==> src/rtl/pc_gen_pkg.sv <==
// pc_gen shared types and defaults
// state encoding and reset/trap vectors
package pc_gen_pkg;

  typedef enum logic [1:0] {
    PCG_BOOT = 2'd0,
    PCG_RUN  = 2'd1,
    PCG_HALT = 2'd2
  } pcg_state_e;

  localparam int          PCG_ADDR_W     = 30;
  localparam logic [29:0] PCG_START_ADDR = 30'h0000C00;
  localparam logic [29:0] PCG_EXC_VEC    = 30'h0000C20;

endpackage

==> src/rtl/pc_next_sel.sv <==
// pc_next_sel: next-pc priority mux
// exc > branch > stall > jump > pending > pc+1
module pc_next_sel #(
  parameter int                ADDR_W  = 30,
  parameter logic [ADDR_W-1:0] EXC_VEC = '0
) (
  input  logic [ADDR_W-1:0] pc,
  input  logic              pc_write,
  input  logic              exc_req,
  input  logic              br_taken,
  input  logic [ADDR_W-1:0] br_target,
  input  logic              jmp_req,
  input  logic [ADDR_W-1:0] jmp_target,
  input  logic              pend_vld,
  input  logic [ADDR_W-1:0] pend_tgt,
  output logic [ADDR_W-1:0] next_pc,
  output logic              redir,
  output logic              pend_vld_n,
  output logic [ADDR_W-1:0] pend_tgt_n
);

  localparam logic [ADDR_W-1:0] ONE =
    {{(ADDR_W-1){1'b0}}, 1'b1};

  // priority selection of the next fetch address
  always_comb begin
    next_pc    = pc;
    redir      = 1'b0;
    pend_vld_n = pend_vld;
    pend_tgt_n = pend_tgt;
    if (exc_req) begin
      next_pc    = EXC_VEC;
      redir      = 1'b1;
      pend_vld_n = 1'b0;
    end else if (br_taken) begin
      next_pc    = br_target;
      redir      = 1'b1;
      pend_vld_n = 1'b0;
    end else if (!pc_write) begin
      if (jmp_req) begin
        pend_vld_n = 1'b1;
        pend_tgt_n = jmp_target;
      end
    end else if (jmp_req) begin
      next_pc = jmp_target;
      redir   = 1'b1;
    end else if (pend_vld) begin
      next_pc    = pend_tgt;
      redir      = 1'b1;
      pend_vld_n = 1'b0;
    end else begin
      next_pc = pc + ONE;
    end
  end

endmodule

==> src/rtl/pc_gen.sv <==
// pc_gen: fetch-address generator
// BOOT/RUN/HALT fsm, pc register, pending jump
module pc_gen
  import pc_gen_pkg::*;
#(
  parameter int                ADDR_W     = PCG_ADDR_W,
  parameter logic [ADDR_W-1:0] START_ADDR = PCG_START_ADDR,
  parameter logic [ADDR_W-1:0] EXC_VEC    = PCG_EXC_VEC
) (
  input  logic              clk,
  input  logic              reset,
  input  logic              pc_write,
  input  logic              exc_req,
  input  logic              br_taken,
  input  logic [ADDR_W-1:0] br_target,
  input  logic              jmp_req,
  input  logic [ADDR_W-1:0] jmp_target,
  input  logic              halt_req,
  input  logic              resume,
  output logic [ADDR_W-1:0] pc,
  output logic [ADDR_W+1:0] pc_byte,
  output logic              pc_valid,
  output logic              redirected,
  output logic              halted
);

  pcg_state_e        state, state_n;
  logic [ADDR_W-1:0] pc_n;
  logic              redir_n;
  logic              pend_vld, pend_vld_n;
  logic [ADDR_W-1:0] pend_tgt, pend_tgt_n;

  logic [ADDR_W-1:0] sel_pc;
  logic              sel_redir;
  logic              sel_pv;
  logic [ADDR_W-1:0] sel_pt;

  pc_next_sel #(
    .ADDR_W  (ADDR_W),
    .EXC_VEC (EXC_VEC)
  ) u_sel (
    .pc         (pc),
    .pc_write   (pc_write),
    .exc_req    (exc_req),
    .br_taken   (br_taken),
    .br_target  (br_target),
    .jmp_req    (jmp_req),
    .jmp_target (jmp_target),
    .pend_vld   (pend_vld),
    .pend_tgt   (pend_tgt),
    .next_pc    (sel_pc),
    .redir      (sel_redir),
    .pend_vld_n (sel_pv),
    .pend_tgt_n (sel_pt)
  );

  assign pc_byte = {pc, 2'b00};

  // next state, next pc and pending latch
  always_comb begin
    state_n    = state;
    pc_n       = pc;
    redir_n    = 1'b0;
    pend_vld_n = pend_vld;
    pend_tgt_n = pend_tgt;
    unique case (state)
      PCG_BOOT: state_n = PCG_RUN;
      PCG_RUN: begin
        if (halt_req && !exc_req && !br_taken) begin
          state_n = PCG_HALT;
        end else begin
          pc_n       = sel_pc;
          redir_n    = sel_redir;
          pend_vld_n = sel_pv;
          pend_tgt_n = sel_pt;
        end
      end
      PCG_HALT: begin
        if (exc_req) begin
          state_n    = PCG_RUN;
          pc_n       = EXC_VEC;
          redir_n    = 1'b1;
          pend_vld_n = 1'b0;
        end else if (resume) begin
          state_n = PCG_RUN;
        end
      end
      default: state_n = PCG_BOOT;
    endcase
  end

  // state, pc and registered status outputs
  always_ff @(posedge clk or negedge reset) begin
    if (!reset) begin
      state      <= PCG_BOOT;
      pc         <= START_ADDR;
      pc_valid   <= 1'b0;
      redirected <= 1'b0;
      halted     <= 1'b0;
      pend_vld   <= 1'b0;
      pend_tgt   <= '0;
    end else begin
      state      <= state_n;
      pc         <= pc_n;
      pc_valid   <= (state_n == PCG_RUN);
      redirected <= redir_n;
      halted     <= (state_n == PCG_HALT);
      pend_vld   <= pend_vld_n;
      pend_tgt   <= pend_tgt_n;
    end
  end

endmodule

==> config.mk <==
export PLATFORM = asap7
export DESIGN_NAME = pc_gen
export DESIGN_NICKNAME = d
export VERILOG_FILES = /design/src/rtl/pc_gen_pkg.sv /design/src/rtl/pc_next_sel.sv /design/src/rtl/pc_gen.sv
export SDC_FILE = /design/constraint.sdc
export NUM_CORES = 1
export LEC_CHECK = 0
export BUFFER_PORTS_ARGS = -buffer_cell BUFx2_ASAP7_75t_R
export CAP_MARGIN = 20
export CORE_ASPECT_RATIO = 1.2
export CORE_MARGIN = 1.2
export CORE_UTILIZATION = 56
export CORNER = TC
export CTS_BUF_LIST = BUFx16f_ASAP7_75t_R
export CTS_CLUSTER_SIZE = 28
export DETAILED_ROUTE_END_ITERATION = 6
export GPL_TIMING_DRIVEN = 0
export MAX_ROUTING_LAYER = M5
export PLACE_DENSITY = 0.9
export SLEW_MARGIN = 30
export SYNTH_ARGS = -nofsm -noshare
export SYNTH_HDL_FRONTEND = slang
export SYNTH_HIERARCHICAL = 1
export SYNTH_MINIMUM_KEEP_SIZE = 0
export SYNTH_SLANG_ARGS = --single-unit
==> constraint.sdc <==
# times in ps, capacitances in fF
create_clock -name clk -period 470 [get_ports clk]
set_input_delay 47 -clock clk [delete_from_list [all_inputs] [get_ports clk]]
set_output_delay 47 -clock clk [all_outputs]
set_load 10 [all_outputs]
==> Word level (Yosys, flattened, before mapping) <==
Cells that the tools add are included.
{ "word_totals": {"regBits": 66, "latch_bits": 0, "mem_bits_rw": 0, "mem_bits_ro": 0, "in_bits": 68, "output_inout_bits": 65, "elab_cells": 58, "mem_count": 0} }
{ "op_classes": {"addsub": 1, "mul": 0, "n_div": 0, "n_lt_le_gt_ge": 0, "eq_ne": 9, "shifts": 0, "n_mux": 28, "n_bitwise": 4, "n_reduce_logical": 9} }
{ "ops": {"columns": ["operator", "count"], "rows": [
  ["30-bit two-way mux", 7],
  ["30-bit case mux with 2 select lines", 1],
  ["30-bit by 1-bit adder with 30-bit output (second input constant)", 1],
  ["1-bit two-way mux", 14],
  ["5-bit != test (second input constant)", 2],
  ["2-bit two-way mux", 3],
  ["2-bit case mux with 3 select lines", 1],
  ["6-bit AND reduction", 1],
  ["5-bit AND reduction", 1],
  ["2-bit by 1-bit equality test with 1-bit output (second input constant)", 2],
  ["2-bit equality test (second input constant)", 2],
  ["2-bit != test (second input constant)", 2],
  ["4-bit != test (second input constant)", 1],
  ["1-bit inverter", 4],
  ["1-bit case mux with 2 select lines", 2],
  ["4-bit AND reduction", 1],
  ["1-bit logical AND", 2],
  ["1-bit zero test", 2],
  ["2-bit zero test", 1],
  ["2-bit nonzero test", 1]
]} }

==> Longest topological paths before layout <==
Gate-level depths: netlist (run 1).
{ "logic_depth": {"word_depth": 8, "depth_mapped": 10} }

==> Hierarchy <==
Netlist (run 1), hierarchy kept.
{ "by_module_without_submodules": {"columns": ["module", "instances", "cells_each", "area_per_inst_um2", "seq_area_each_um2"], "rows": [
  ["pc_gen", 1, 288, 42.136, 24.261],
  ["pc_next_sel", 1, 368, 37.077, 0.000]
]} }

==> Least setup slack after synthesis (run 1) <==
No wires, ideal clock.
{ "synth_timing": {"path_type": "register to register", "startpoint": "register pc[5]", "endpoint": "register pc[24]", "arrival_time_ps": 383.1, "required_ps": 446.5, "slack_ps": 63.4, "path_stages_with_launch": 10, "period_less_slack_ps": 406.6, "cell_sequence": "DFFASRHQNx1 -> INVx1 -> AND4x2 -> AND3x2 -> BUFx6f -> AND5x1 -> XOR2x1 -> OA21x2 -> OA21x2 -> AO32x2"} }
{ "synth_via": {"elab_chain_cells": 8} }
{ "synth_lines": {"columns": ["element", "line_no", "source"], "rows": [
  ["from (decl)", "pc_gen.sv:20", "output logic [ADDR_W-1:0] pc,"],
  ["from (signal assigned)", "pc_gen.sv:104", "pc <= pc_n;"],
  ["30-bit by 1-bit adder with 30-bit output", "pc_next_sel.sv:52", "next_pc = pc + ONE;"],
  ["30-bit two-way mux", "pc_next_sel.sv:47", "end else if (pend_vld) begin"],
  ["30-bit two-way mux", "pc_next_sel.sv:44", "end else if (jmp_req) begin"],
  ["30-bit two-way mux", "pc_next_sel.sv:39", "end else if (!pc_write) begin"],
  ["30-bit two-way mux", "pc_next_sel.sv:35", "end else if (br_taken) begin"],
  ["30-bit two-way mux", "pc_next_sel.sv:31", "if (exc_req) begin"],
  ["net sel_pc[24]", "pc_gen.sv:33", "logic [ADDR_W-1:0] sel_pc;"],
  ["30-bit two-way mux", "pc_gen.sv:69", "if (halt_req && !exc_req && !br_taken) begin"],
  ["30-bit case mux with 2 select lines", "pc_gen.sv:66", "unique case (state)"]
]} }
The timed path passes the listed nets, and every way through them passes these cells. The select of a mux whose other input is x is not followed.
A chain may end at the register's enable or synchronous reset.

==> Worst setup path after layout (run 1) <==
{ "layout_timing": {"startpoint": "register pc[5]", "endpoint": "register pc[18]"} }
Same word-level chain as after synthesis.

==> qor.yml, run 1 <==
run_status: "completed"
yosys_warnings: 33
max_slew_margin_pct: 34.96
finalHoldViolations: 0
post_drt_wl_per_cell_um: 2.458
cts-buffers-inserted: 9
drv_cap: 0
synth_top_area_share_pct: 30.63
synth_top_cells_by_area: "DFFASRHQNx1_ASAP7_75t_R 31%, AO21x1_ASAP7_75t_R 11%, OA21x2_ASAP7_75t_R 8.1%, BUFx2_ASAP7_75t_R 6.4%, AND3x1_ASAP7_75t_R 4.9%"
root_buffer: "BUFx16f_ASAP7_75t_R"
holdWs_ps: 26.06
critical_path.max_stage_delay_ps: 64
fp.dieH_um: 15.43
timing.critical_path.max_delay_family: "simple AND/OR/NAND/NOR gates"
timing.final.max_slew_violations: 0
setup_viol: 0
post_synthesis_cell_type_count: 41
required_ps: 510
min_period_ps: 384.9
global_route_wire_length_before_repair_um: 3576
clock_latency_ps: 48
cts_tree: "built"
power.static_leakage_nw: 79.92
setup_crit_start_kind: "flip-flop"
achievable-frequency_mhz: 2598
totalPowerFinal_mw: 1.302
unrepaired_setup_endpoints_after_global_routing: "no"
overflow: 0
dp_slack_ps: 91.36
dieWidth_um: 13.26
yosys.cell_count.top_type: "AO21x1_ASAP7_75t_R"
max-vdd-ir-drop_mv: 7.382
finalSetupTns_ps: 0
worst-setup-path-type: "reg2reg"
cts_max_path_buffers: 2
switching_share_pct: 48.45
io_buffers: 129
endpoint_kind: "flip-flop"
detail_route.iter0.violations: 274
gr-usage-all-layers_pct: 17.58
synth_sequential_area_ratio_pct: 30.63
pwr-share-seq_pct: 19.8
number_of_global_route_vias_before_repair: 6786
power.internal_uw: 671.0
finalClockSkew_ps: 3.753
final_min_period_over_clock_period_pct: 81.90
share_comb_of_total_power_pct: 64.0
crit_start: "pc[5]"
pwr_density_cell_mw_per_mm2: 13360
drive_gt1_share_pct: 49.88
grt_max_degree: 65
clock_power_share_pct: 16.1
clock-sinks: 64
vias: 7570
synth.largest_area_cell: "DFFASRHQNx1_ASAP7_75t_R"
layout.nets: 928
route.antenna.remaining_nets: 0
cts.repair.resized: 0
area_inside_the_core_boundary_um2: 137.1
total_die_area_um2: 204.5
cell_at_the_slowest_stage_of_the_critical_path: "DFFASRHQNx1_ASAP7_75t_R"
drt_pass1_iterations: 6
worstPathMaxFanout: 10
initial_core_util_pct: 57.80
post_synth_instance_area_um2: 79.21
synth-main-ff-cell: "DFFASRHQNx1_ASAP7_75t_R"
num_antenna_cells: 0
p_sw_uw: 630.8
worst_ep_arrival_time_ps: 425
post_cts_hold_buffer_count: 0
layout_setup_ws_ps: 85.09
worst_hold_path_type: "in2reg"
htree_num_levels: 3
synth-async-reset-ratio_pct: 100.0
critical_path.reg2reg.startpoint: "pc[5]"
clk_pin_slew_ps: 10
via_per_inst: 7.902
route.detailed.drc: 0
worst_pin_slew_ps: 208.1
syn2layout_area_growth_pct: 23.01
ys_ff_latch: 64
std_cell_rows: 47
cp.buffers_inverters: 2
postCtsSetupRepairBufs: 0
finalWirelength_um: 2355
syn-instance-count: 656
worst_min_delay_path_startpoint: "exc_req"
place.detailed.hpwl_um: 1793
synth_top_cells_by_count: "96 x AO21x1_ASAP7_75t_R, 75 x INVx1_ASAP7_75t_R, 69 x BUFx2_ASAP7_75t_R"
boundary_pin_count: 133
post_synthesis_area_per_instance_um2: 0.1208
path_cells: "INVx1 > AND4x2 > AND3x2 > BUFx6f > AND3x1 > XOR2x2 > OA211x2 > AO221x2 > AO32x2"
finalWeightedCongestion: 0.7116
cell families after synthesis:
kind of cell | after synthesis | synth area share, %
AND/OR/NAND/NOR | 162 | 19.12
XOR/XNOR | 25 | 5.135
other | 2 | 0.1104
buffers and inverters | 162 | 13.07
flip-flops | 64 | 30.63
adder cells (fa/ha/maj) | 1 | 0.1657
AO/OA/AOI/OAI | 240 | 31.77
cells in the final DEF, fill, tap and decap left out, drive strengths merged, types with 2 or more instances in the layout:
cell type    n
BUF        222
AO21        96
INV         84
DFFASRHQN   64
TIEHI       64
OA21        63
AND3        47
AND2        42
AO32        35
OA211       23
AND4        21
OR3         18
XOR2        16
NAND2       14
OR2         10
XNOR2        9
AO221        7
AOI21        6
AND5         6
OR4          3
AOI22        3
OAI21        3
TIELO        2
state kept, by name, indices dropped and copies added (netlist names):
| signal | count |
|---|---|
| pc | 30 |
| pend_tgt | 30 |
| halted | 1 |
| pend_vld | 1 |
| redirected | 1 |
| state | 1 |
layout make-up:
class	instances	area (um2)
clock inverters	6	0.3791
clock buffers	9	2.887
flip-flops and latches	64	24.26
fillers	719	39.61
repair buffers	129	9.419
inverters	78	3.455
tie cells	66	2.887
plain buffers	84	6.896
well taps	94	2.741
multi-input cells	428	44.51
per-stage QoR:
stage / cell area, um2 / utilization (%) / cells
finish: 97.44 / 71.10 / 958
global route: 97.44 / 71.10 / 958
detailed placement: 94.17 / 68.71 / 943
CTS: 97.44 / 71.10 / 958
global placement: 94.16 / 68.70 / 943
floorplan: 82.01 / - / 720
power groups by stage:
stage               sequential (mW)  combinational, mW  clock [mW]
floorplan                     0.258              0.679           0
global placement              0.259              0.812           0
detailed placement            0.261              0.823           0
CTS                           0.258              0.827       0.209
global route                  0.261              0.855       0.215
finish                        0.258              0.834       0.210
worst paths after layout:
| path | endpoint | slack, ps | cells past startpoint |
|---|---|---|---|
| setup / recovery | pc[18] | 85 | 9 |
| hold / removal | halted | 26 | 2 |
| setup reg to reg | pc[18] | 85 | 9 |
| hold reg to reg | pc[11] | 61 | 1 |
| max in group asynchronous | pc[10] | 345 | 1 |
| min in group asynchronous | pend_tgt[4] | 33 | 1 |
worst register-to-register path, stage delays in order (launching register included):
cell and delay [ps]:
DFFASRHQNx1_ASAP7_75t_R 64, INVx1_ASAP7_75t_R 35, AND4x2_ASAP7_75t_R 56, AND3x2_ASAP7_75t_R 40, BUFx6f_ASAP7_75t_R 24, AND3x1_ASAP7_75t_R 29, XOR2x2_ASAP7_75t_R 28, OA211x2_ASAP7_75t_R 32
AO221x2_ASAP7_75t_R 36, AO32x2_ASAP7_75t_R 34
layer usage:
metal | up-vias | GRT usage [%] | wire [um]
M1 | 2627 | - | -
M7 | - | - | 0
M6 | 0 | - | 0
M5 | 0 | 5.613 | 144
M3 | 867 | 27.44 | 1155
M4 | 147 | 3.789 | 346
M2 | 3929 | 29.12 | 708
Power figures use the tool's default switching activity.
==> run 2, diff against run 1 <==
CORE_UTILIZATION = 51   (was 56)
PLACE_DENSITY = 0.87   (was 0.9)
clock period = 350 ps   (was 470 ps; I/O delays follow)
==> qor.yml, run 2 (same netlist as run 1, synthesis figures left out) <==
run_status: "completed"
drt_pass1_iterations: 4  # -2
route.detailed.drc: 0  # unchanged
achievable-frequency_mhz: 2883  # +11%
worst-setup-path-type: "reg2reg"
mostFrequentLayoutCell: "BUFx2_ASAP7_75t_R"
syn2layout_area_growth_pct: 26.30
drive_gt1_share_pct: 53.49  # +3.6 points
boundary_pin_count: 133  # unchanged
max-vdd-ir-drop_mv: 9.557  # +29%
worst_ep_arrival_time_ps: 386  # -39 ps
required_ps: 389  # -121 ps
r2r_cells: 9  # unchanged
via_per_inst: 7.649  # -3.2%
route.antenna.remaining_nets: 0  # unchanged
gr-usage-all-layers_pct: 15.71  # -1.9 points
timing.final.max_slew_violations: 0  # unchanged
cts-buffers-inserted: 9  # unchanged
min_period_ps: 346.8  # -38.10 ps
worst_pin_slew_ps: 88.19  # -119.9 ps
clock-sinks: 64  # unchanged
num_antenna_cells: 0  # unchanged
area_inside_the_core_boundary_um2: 152.4  # +11%
io_buffers: 129  # unchanged
dieWidth_um: 13.78  # +3.9%
max_slew_margin_pct: 72.44  # +37 points
initial_core_util_pct: 51.99  # -5.8 points
htree_num_levels: 3  # unchanged
finalClockSkew_ps: 3.233  # -0.5205 ps
worst_hold_path_type: "in2async"
cts_tree: "built"
fp.dieH_um: 16.05  # +4.0%
power.static_leakage_nw: 84.03  # +5.1%
clock_latency_ps: 47  # about the same
path_cells: "INVx3 > AND4x2 > AND3x4 > BUFx12f > AND3x1 > XOR2x2 > OA211x2 > AO221x2 > AO32x2"
most-common-layout-cells: "198 x BUFx2_ASAP7_75t_R, 96 x AO21x1_ASAP7_75t_R, 64 x DFFASRHQNx1_ASAP7_75t_R, 64 x TIEHIx1_ASAP7_75t_R, 63 x OA21x2_ASAP7_75t_R"
post_drt_wl_per_cell_um: 2.357  # -4.1%
num-fill-cells: 835  # +16%
numPlacedInstances: 949  # +0.64%
finish.cell_count_without_fillers: 975  # +1.8%
totalPowerFinal_mw: 1.773  # +36%
root_buffer: "BUFx16f_ASAP7_75t_R"
grt_max_degree: 65  # unchanged
std_cell_rows: 50  # +6.4%
finalHoldViolations: 0  # unchanged
clk_pin_slew_ps: 10  # about the same
rrSetupSlack_ps: 3  # -82 ps
vias: 7458  # -1.5%
setup_viol: 0  # unchanged
seqCellArea_um2: 24.26  # unchanged
layout.cell_area.non_filler_um2: 100.0  # +2.7%
critical_path.reg2reg.startpoint: "pc[3]"
pwr_density_cell_mw_per_mm2: 17730  # +33%
drv_cap: 0  # unchanged
setup_crit_start_kind: "flip-flop"
layout.nets: 939  # +1.2%
cts_max_path_buffers: 2  # unchanged
total_die_area_um2: 221.1  # +8.1%
finalWeightedCongestion: 0.6913  # -2.9%
largestRegisters: "pc (30), pend_tgt (30)"
cell_at_the_slowest_stage_of_the_critical_path: "DFFASRHQNx1_ASAP7_75t_R"
overflow: 0  # unchanged
number_of_global_route_vias_before_repair: 6533  # -3.7%
finalWirelength_um: 2298  # -2.4%
critical_path.max_stage_delay_ps: 62  # -2 ps
unrepaired_setup_endpoints_after_global_routing: "no"
place.detailed.hpwl_um: 1724  # -3.8%
worstPathMaxFanout: 10  # unchanged
global_route_wire_length_before_repair_um: 3437  # -3.9%
place_area_um2: 95.29  # +1.2%
worst_r2r_end: "pc[18]"
final_min_period_over_clock_period_pct: 99.09  # +17 points
detail_route.iter0.violations: 195  # -29%
multi_input_area_um2: 45.01  # +1.1%
endpoint_kind: "flip-flop"
[run 2: cell types whose count changed in the layout (fill, tap and decap cells not counted), sizes merged]
cell,change
BUF,+11
[run 2: critical path, delay by kind of cell, from the launching register on]
kind                   cells  cell delay (ps)
flip-flops                 1               62
AO/OA/AOI/OAI              3              100
AND/OR/NAND/NOR            3              104
buffers and inverters      2               42
XOR/XNOR                   1               28
[run 2: power by group]
part           switching [mW]  leakage, nW  internal [mW]  total [mW]
Sequential             0.0386         10.2          0.317       0.356
Combinational           0.717         68.9          0.420        1.14
Clock                  0.0998         4.91          0.180       0.280
Total                   0.856         84.0          0.918        1.77
[run 2: how the worst max path moves through the flow]
stage / slack, ps / startpoint / end / depth (start not counted)
4_1_cts: 0.8 / pc[14] / pc[26] / 9
3_3_place_gp: -9 / pc[5] / pc[18] / 9
2_1_floorplan: -16 / pc[5] / pc[24] / 9
3_5_place_dp: -9 / pc[5] / pc[18] / 9
5_1_grt: 0.1 / pc[10] / pc[26] / 8
6_report: 3 / pc[3] / pc[18] / 9
[run 2: layout make-up]
cell class / instances / share of cell area (%)
tap: 100 / 2.915
tie: 66 / 2.885
inverter: 78 / 3.949
sequential: 64 / 24.25
clock inverter: 6 / 0.3498
timing repair buffer: 141 / 10.86
clock buffer: 9 / 2.885
buffer: 83 / 6.922
multi-input combinational: 428 / 44.99
[run 2: metal layers]
layer  vias up  global-route usage, %  routed length (um)
M1        2652                      -                   -
M3         750                  25.39                1151
M5           0                  4.268                 122
M7           -                      -                   0
M2        3931                  26.45                 727
M4         125                  2.463                 295
M6           0                      -                   0
[run 2: timing repair]
| action | 4_1_cts | 5_1_grt |
|---|---|---|
| endpoints found under the hold margin | 0 | 11 |
| setup buffers | 2 | 7 |
| hold buffers | 0 | 1 |
| pin swaps | 1 | 2 |
| gates resized for setup | 1 | 1 |
| setup endpoints to repair | 3 | 3 |
[run 2: stage by stage]
step                util (%)  TNS (ps)  worst slack (ps)  hold slack [ps]
CTS                    64.85         0            0.8227            12.16
global placement       62.54    -15.49            -8.812            62.75
global route           65.67         0            0.1205            6.089
floorplan                  -    -51.00            -15.91            8.332
detailed placement     62.55    -17.70            -8.676            64.09
finish                 65.67         0             3.186            6.246
==> run 3, diff against run 2 <==
ABC_AREA = 1   (was not set)
CORE_UTILIZATION = 53   (was 51)
PLACE_DENSITY = 0.88   (was 0.87)
==> qor.yml, run 3 <==
run_status: "completed"
achievable-frequency_mhz: 2896  # +0.44%
max-vdd-ir-drop_mv: 5.737  # -40%
holdWs_ps: 15.31  # +9.060 ps
synth-main-ff-cell: "DFFASRHQNx1_ASAP7_75t_R"
overflow: 0  # unchanged
rrSetupSlack_ps: 5  # +2 ps
synth_top_cells_by_area: "DFFASRHQNx1_ASAP7_75t_R 23%, OAI21x1_ASAP7_75t_R 8.5%, NOR2x1_ASAP7_75t_R 8.5%, AOI21x1_ASAP7_75t_R 8.0%, NAND3x1_ASAP7_75t_R 6.5%"
post_synthesis_area_per_instance_um2: 0.1147  # -5.0%
largestRegisters: "pc (30), pend_tgt (30)"
root_buffer: "BUFx16f_ASAP7_75t_R"
mostFrequentLayoutCell: "BUFx2_ASAP7_75t_R"
yosys.cell_count.top_type: "INVx1_ASAP7_75t_R"
route.detailed.drc: 0  # unchanged
dieWidth_um: 15.19  # +10%
io_buffers: 130  # +0.78%
dp_slack_ps: 0.7127  # +9.388 ps
layout_setup_ws_ps: 4.703  # +1.517 ps
synth.largest_area_cell: "DFFASRHQNx1_ASAP7_75t_R"
worst-setup-path-type: "reg2reg"
global_route_wire_length_before_repair_um: 3822  # +11%
required_ps: 376  # -12 ps
number_of_global_route_vias_before_repair: 7588  # +16%
syn2layout_area_growth_pct: 19.49
drive_gt1_share_pct: 37.44  # -16 points
worst_ep_arrival_time_ps: 372  # -14 ps
finish.cell_count_without_fillers: 1239  # +27%
ys_ff_latch: 64  # unchanged
total_die_area_um2: 269.7  # +22%
cts_tree: "built"
post_synth_instance_area_um2: 104.1  # +31%
finalWeightedCongestion: 0.7130  # +3.1%
finalHoldViolations: 0  # unchanged
gr-usage-all-layers_pct: 14.47  # -1.2 points
cts-buffers-inserted: 9  # unchanged
finalClockSkew_ps: 3.844  # +0.6114 ps
final_min_period_over_clock_period_pct: 98.66  # -0.43 points
boundary_pin_count: 133  # unchanged
synth_sequential_area_ratio_pct: 23.30  # -7.3 points
fp.dieH_um: 17.75  # +11%
worstPathMaxFanout: 6  # -4
power.static_leakage_nw: 94.05  # +12%
min_period_ps: 345.3  # -1.517 ps
std_cell_rows: 56  # +12%
area_inside_the_core_boundary_um2: 192.7  # +26%
unrepaired_setup_endpoints_after_global_routing: "yes"
post_drt_wl_per_cell_um: 1.988  # -16%
via_per_inst: 6.680  # -13%
most-common-layout-cells: "182 x BUFx2_ASAP7_75t_R, 129 x INVx1_ASAP7_75t_R, 99 x NOR2x1_ASAP7_75t_R"
grt_max_degree: 65  # unchanged
timing.final.max_slew_violations: 0  # unchanged
p_sw_mw: 1.164  # +36%
drt_pass1_iterations: 6  # +2
initial_core_util_pct: 54.03  # +2.0 points
crit_start: "pc[1]"
power.internal_mw: 1.001  # +9.1%
vias: 8277  # +11%
yosys_warnings: 33  # unchanged
endpoint_kind: "flip-flop"
max_slew_margin_pct: 34.75  # -38 points
num_antenna_cells: 0  # unchanged
switching_share_pct: 53.76  # +5.5 points
htree_num_levels: 3  # unchanged
clock_power_share_pct: 12.9  # -2.9 points
worst_hold_path_type: "in2async"
clock-sinks: 64  # unchanged
synth-async-reset-ratio_pct: 100.0  # unchanged
clock_latency_ps: 47  # about the same
place.detailed.hpwl_um: 2088  # +21%
numPlacedInstances: 1214  # +28%
layout.cell_area.non_filler_um2: 124.4  # +24%
synth_top_area_share_pct: 23.30  # -7.3 points
worst_pin_slew_ps: 208.8  # +120.6 ps
syn-instance-count: 908  # +38%
finalSetupTns_ps: 0  # unchanged
setup_viol: 0  # unchanged
drv_cap: 0  # unchanged
totalPowerFinal_mw: 2.165  # +22%
pwr_density_cell_mw_per_mm2: 17400  # -1.8%
cts_max_path_buffers: 2  # unchanged
route.antenna.remaining_nets: 0  # unchanged
detail_route.iter0.violations: 166  # -15%
share_comb_of_total_power_pct: 68.9  # +4.8 points
r2r_cells: 13  # +4
critical_path.reg2reg.startpoint: "pc[1]"
post_synthesis_cell_type_count: 34  # -17%
pwr-share-seq_pct: 18.3  # -1.8 points
clk_pin_slew_ps: 11  # about the same
finalWirelength_um: 2463  # +7.2%
setup_crit_start_kind: "flip-flop"
worst_r2r_end: "pc[24]"
layout.nets: 1190  # +27%
place_area_um2: 120.0  # +26%
postLayoutCoreUtil_pct: 64.57  # -1.1 points
post_cts_hold_buffer_count: 0  # unchanged
synth_top_cells_by_count: "150 x INVx1_ASAP7_75t_R, 101 x NOR2x1_ASAP7_75t_R, 76 x OAI21x1_ASAP7_75t_R"
-- run 3: cell families (layout without fill, tap and decap cells) --
logic type | after synthesis | count (layout) | share of synthesized area (%)
flip-flops | 64 | 64 | 23.30
other | 2 | 66 | 0.08402
buffers and inverters | 237 | 392 | 13.68
AND/OR/NAND/NOR | 300 | 300 | 30.99
XOR/XNOR | 12 | 12 | 1.848
AO/OA/AOI/OAI | 293 | 293 | 30.09
-- run 3: area by class of cell --
type                    instances  area [um2]
plain buffers                  85       7.523
clock buffers                   9       2.887
clock inverters                 7      0.4082
fillers                      1039       68.28
inverters                     152       7.086
multi-input cells             605       65.81
flip-flops and latches         64       24.26
well taps                     112       3.266
tie cells                      66       2.887
repair buffers                139       10.28
-- run 3: worst max-delay path, stage by stage, from the launching register on --
cell	delay, ps
DFFASRHQNx1_ASAP7_75t_R	57
INVx2_ASAP7_75t_R	20
NAND2x2_ASAP7_75t_R	26
NOR2x2_ASAP7_75t_R	26
NAND2x2_ASAP7_75t_R	35
NOR2x2_ASAP7_75t_R	29
INVx1_ASAP7_75t_R	17
OAI21x1_ASAP7_75t_R	12
AOI21x1_ASAP7_75t_R	18
OAI21x1_ASAP7_75t_R	14
AOI21x1_ASAP7_75t_R	14
AND2x2_ASAP7_75t_R	23
NAND3x1_ASAP7_75t_R	15
NAND2x2_ASAP7_75t_R	13
-- run 3: what timing repair did --
| item | 4_1_cts | 5_1_grt |
|---|---|---|
| setup endpoints to repair | 0 | 11 |
| gates resized for setup | 0 | 6 |
| hold endpoints to repair | 0 | 0 |
| setup buffers | 0 | 9 |
-- run 3: layer usage --
metal	global-route usage (%)	up-vias	routed length, um
M1	-	3205	-
M4	1.559	118	203
M5	4.189	0	126
M3	24.98	534	1332
M7	-	-	0
M6	-	0	0
M2	22.83	4420	802
-- run 3: how the worst max path moves through the flow --
stage,endpoint,depth (start not counted)
floorplan,pc[26],13
global placement,pc[26],13
detailed placement,pc[26],13
CTS,pc[26],13
global route,pc[24],13
finish,pc[24],13
-- run 3: power by group through the flow --
stage	Sequential, mW	Clock, mW	Combinational, mW
5_1_grt	0.400	0.289	1.54
2_1_floorplan	0.395	0	1.24
4_1_cts	0.396	0.281	1.47
3_3_place_gp	0.397	0	1.45
3_5_place_dp	0.399	0	1.47
6_report	0.396	0.279	1.49
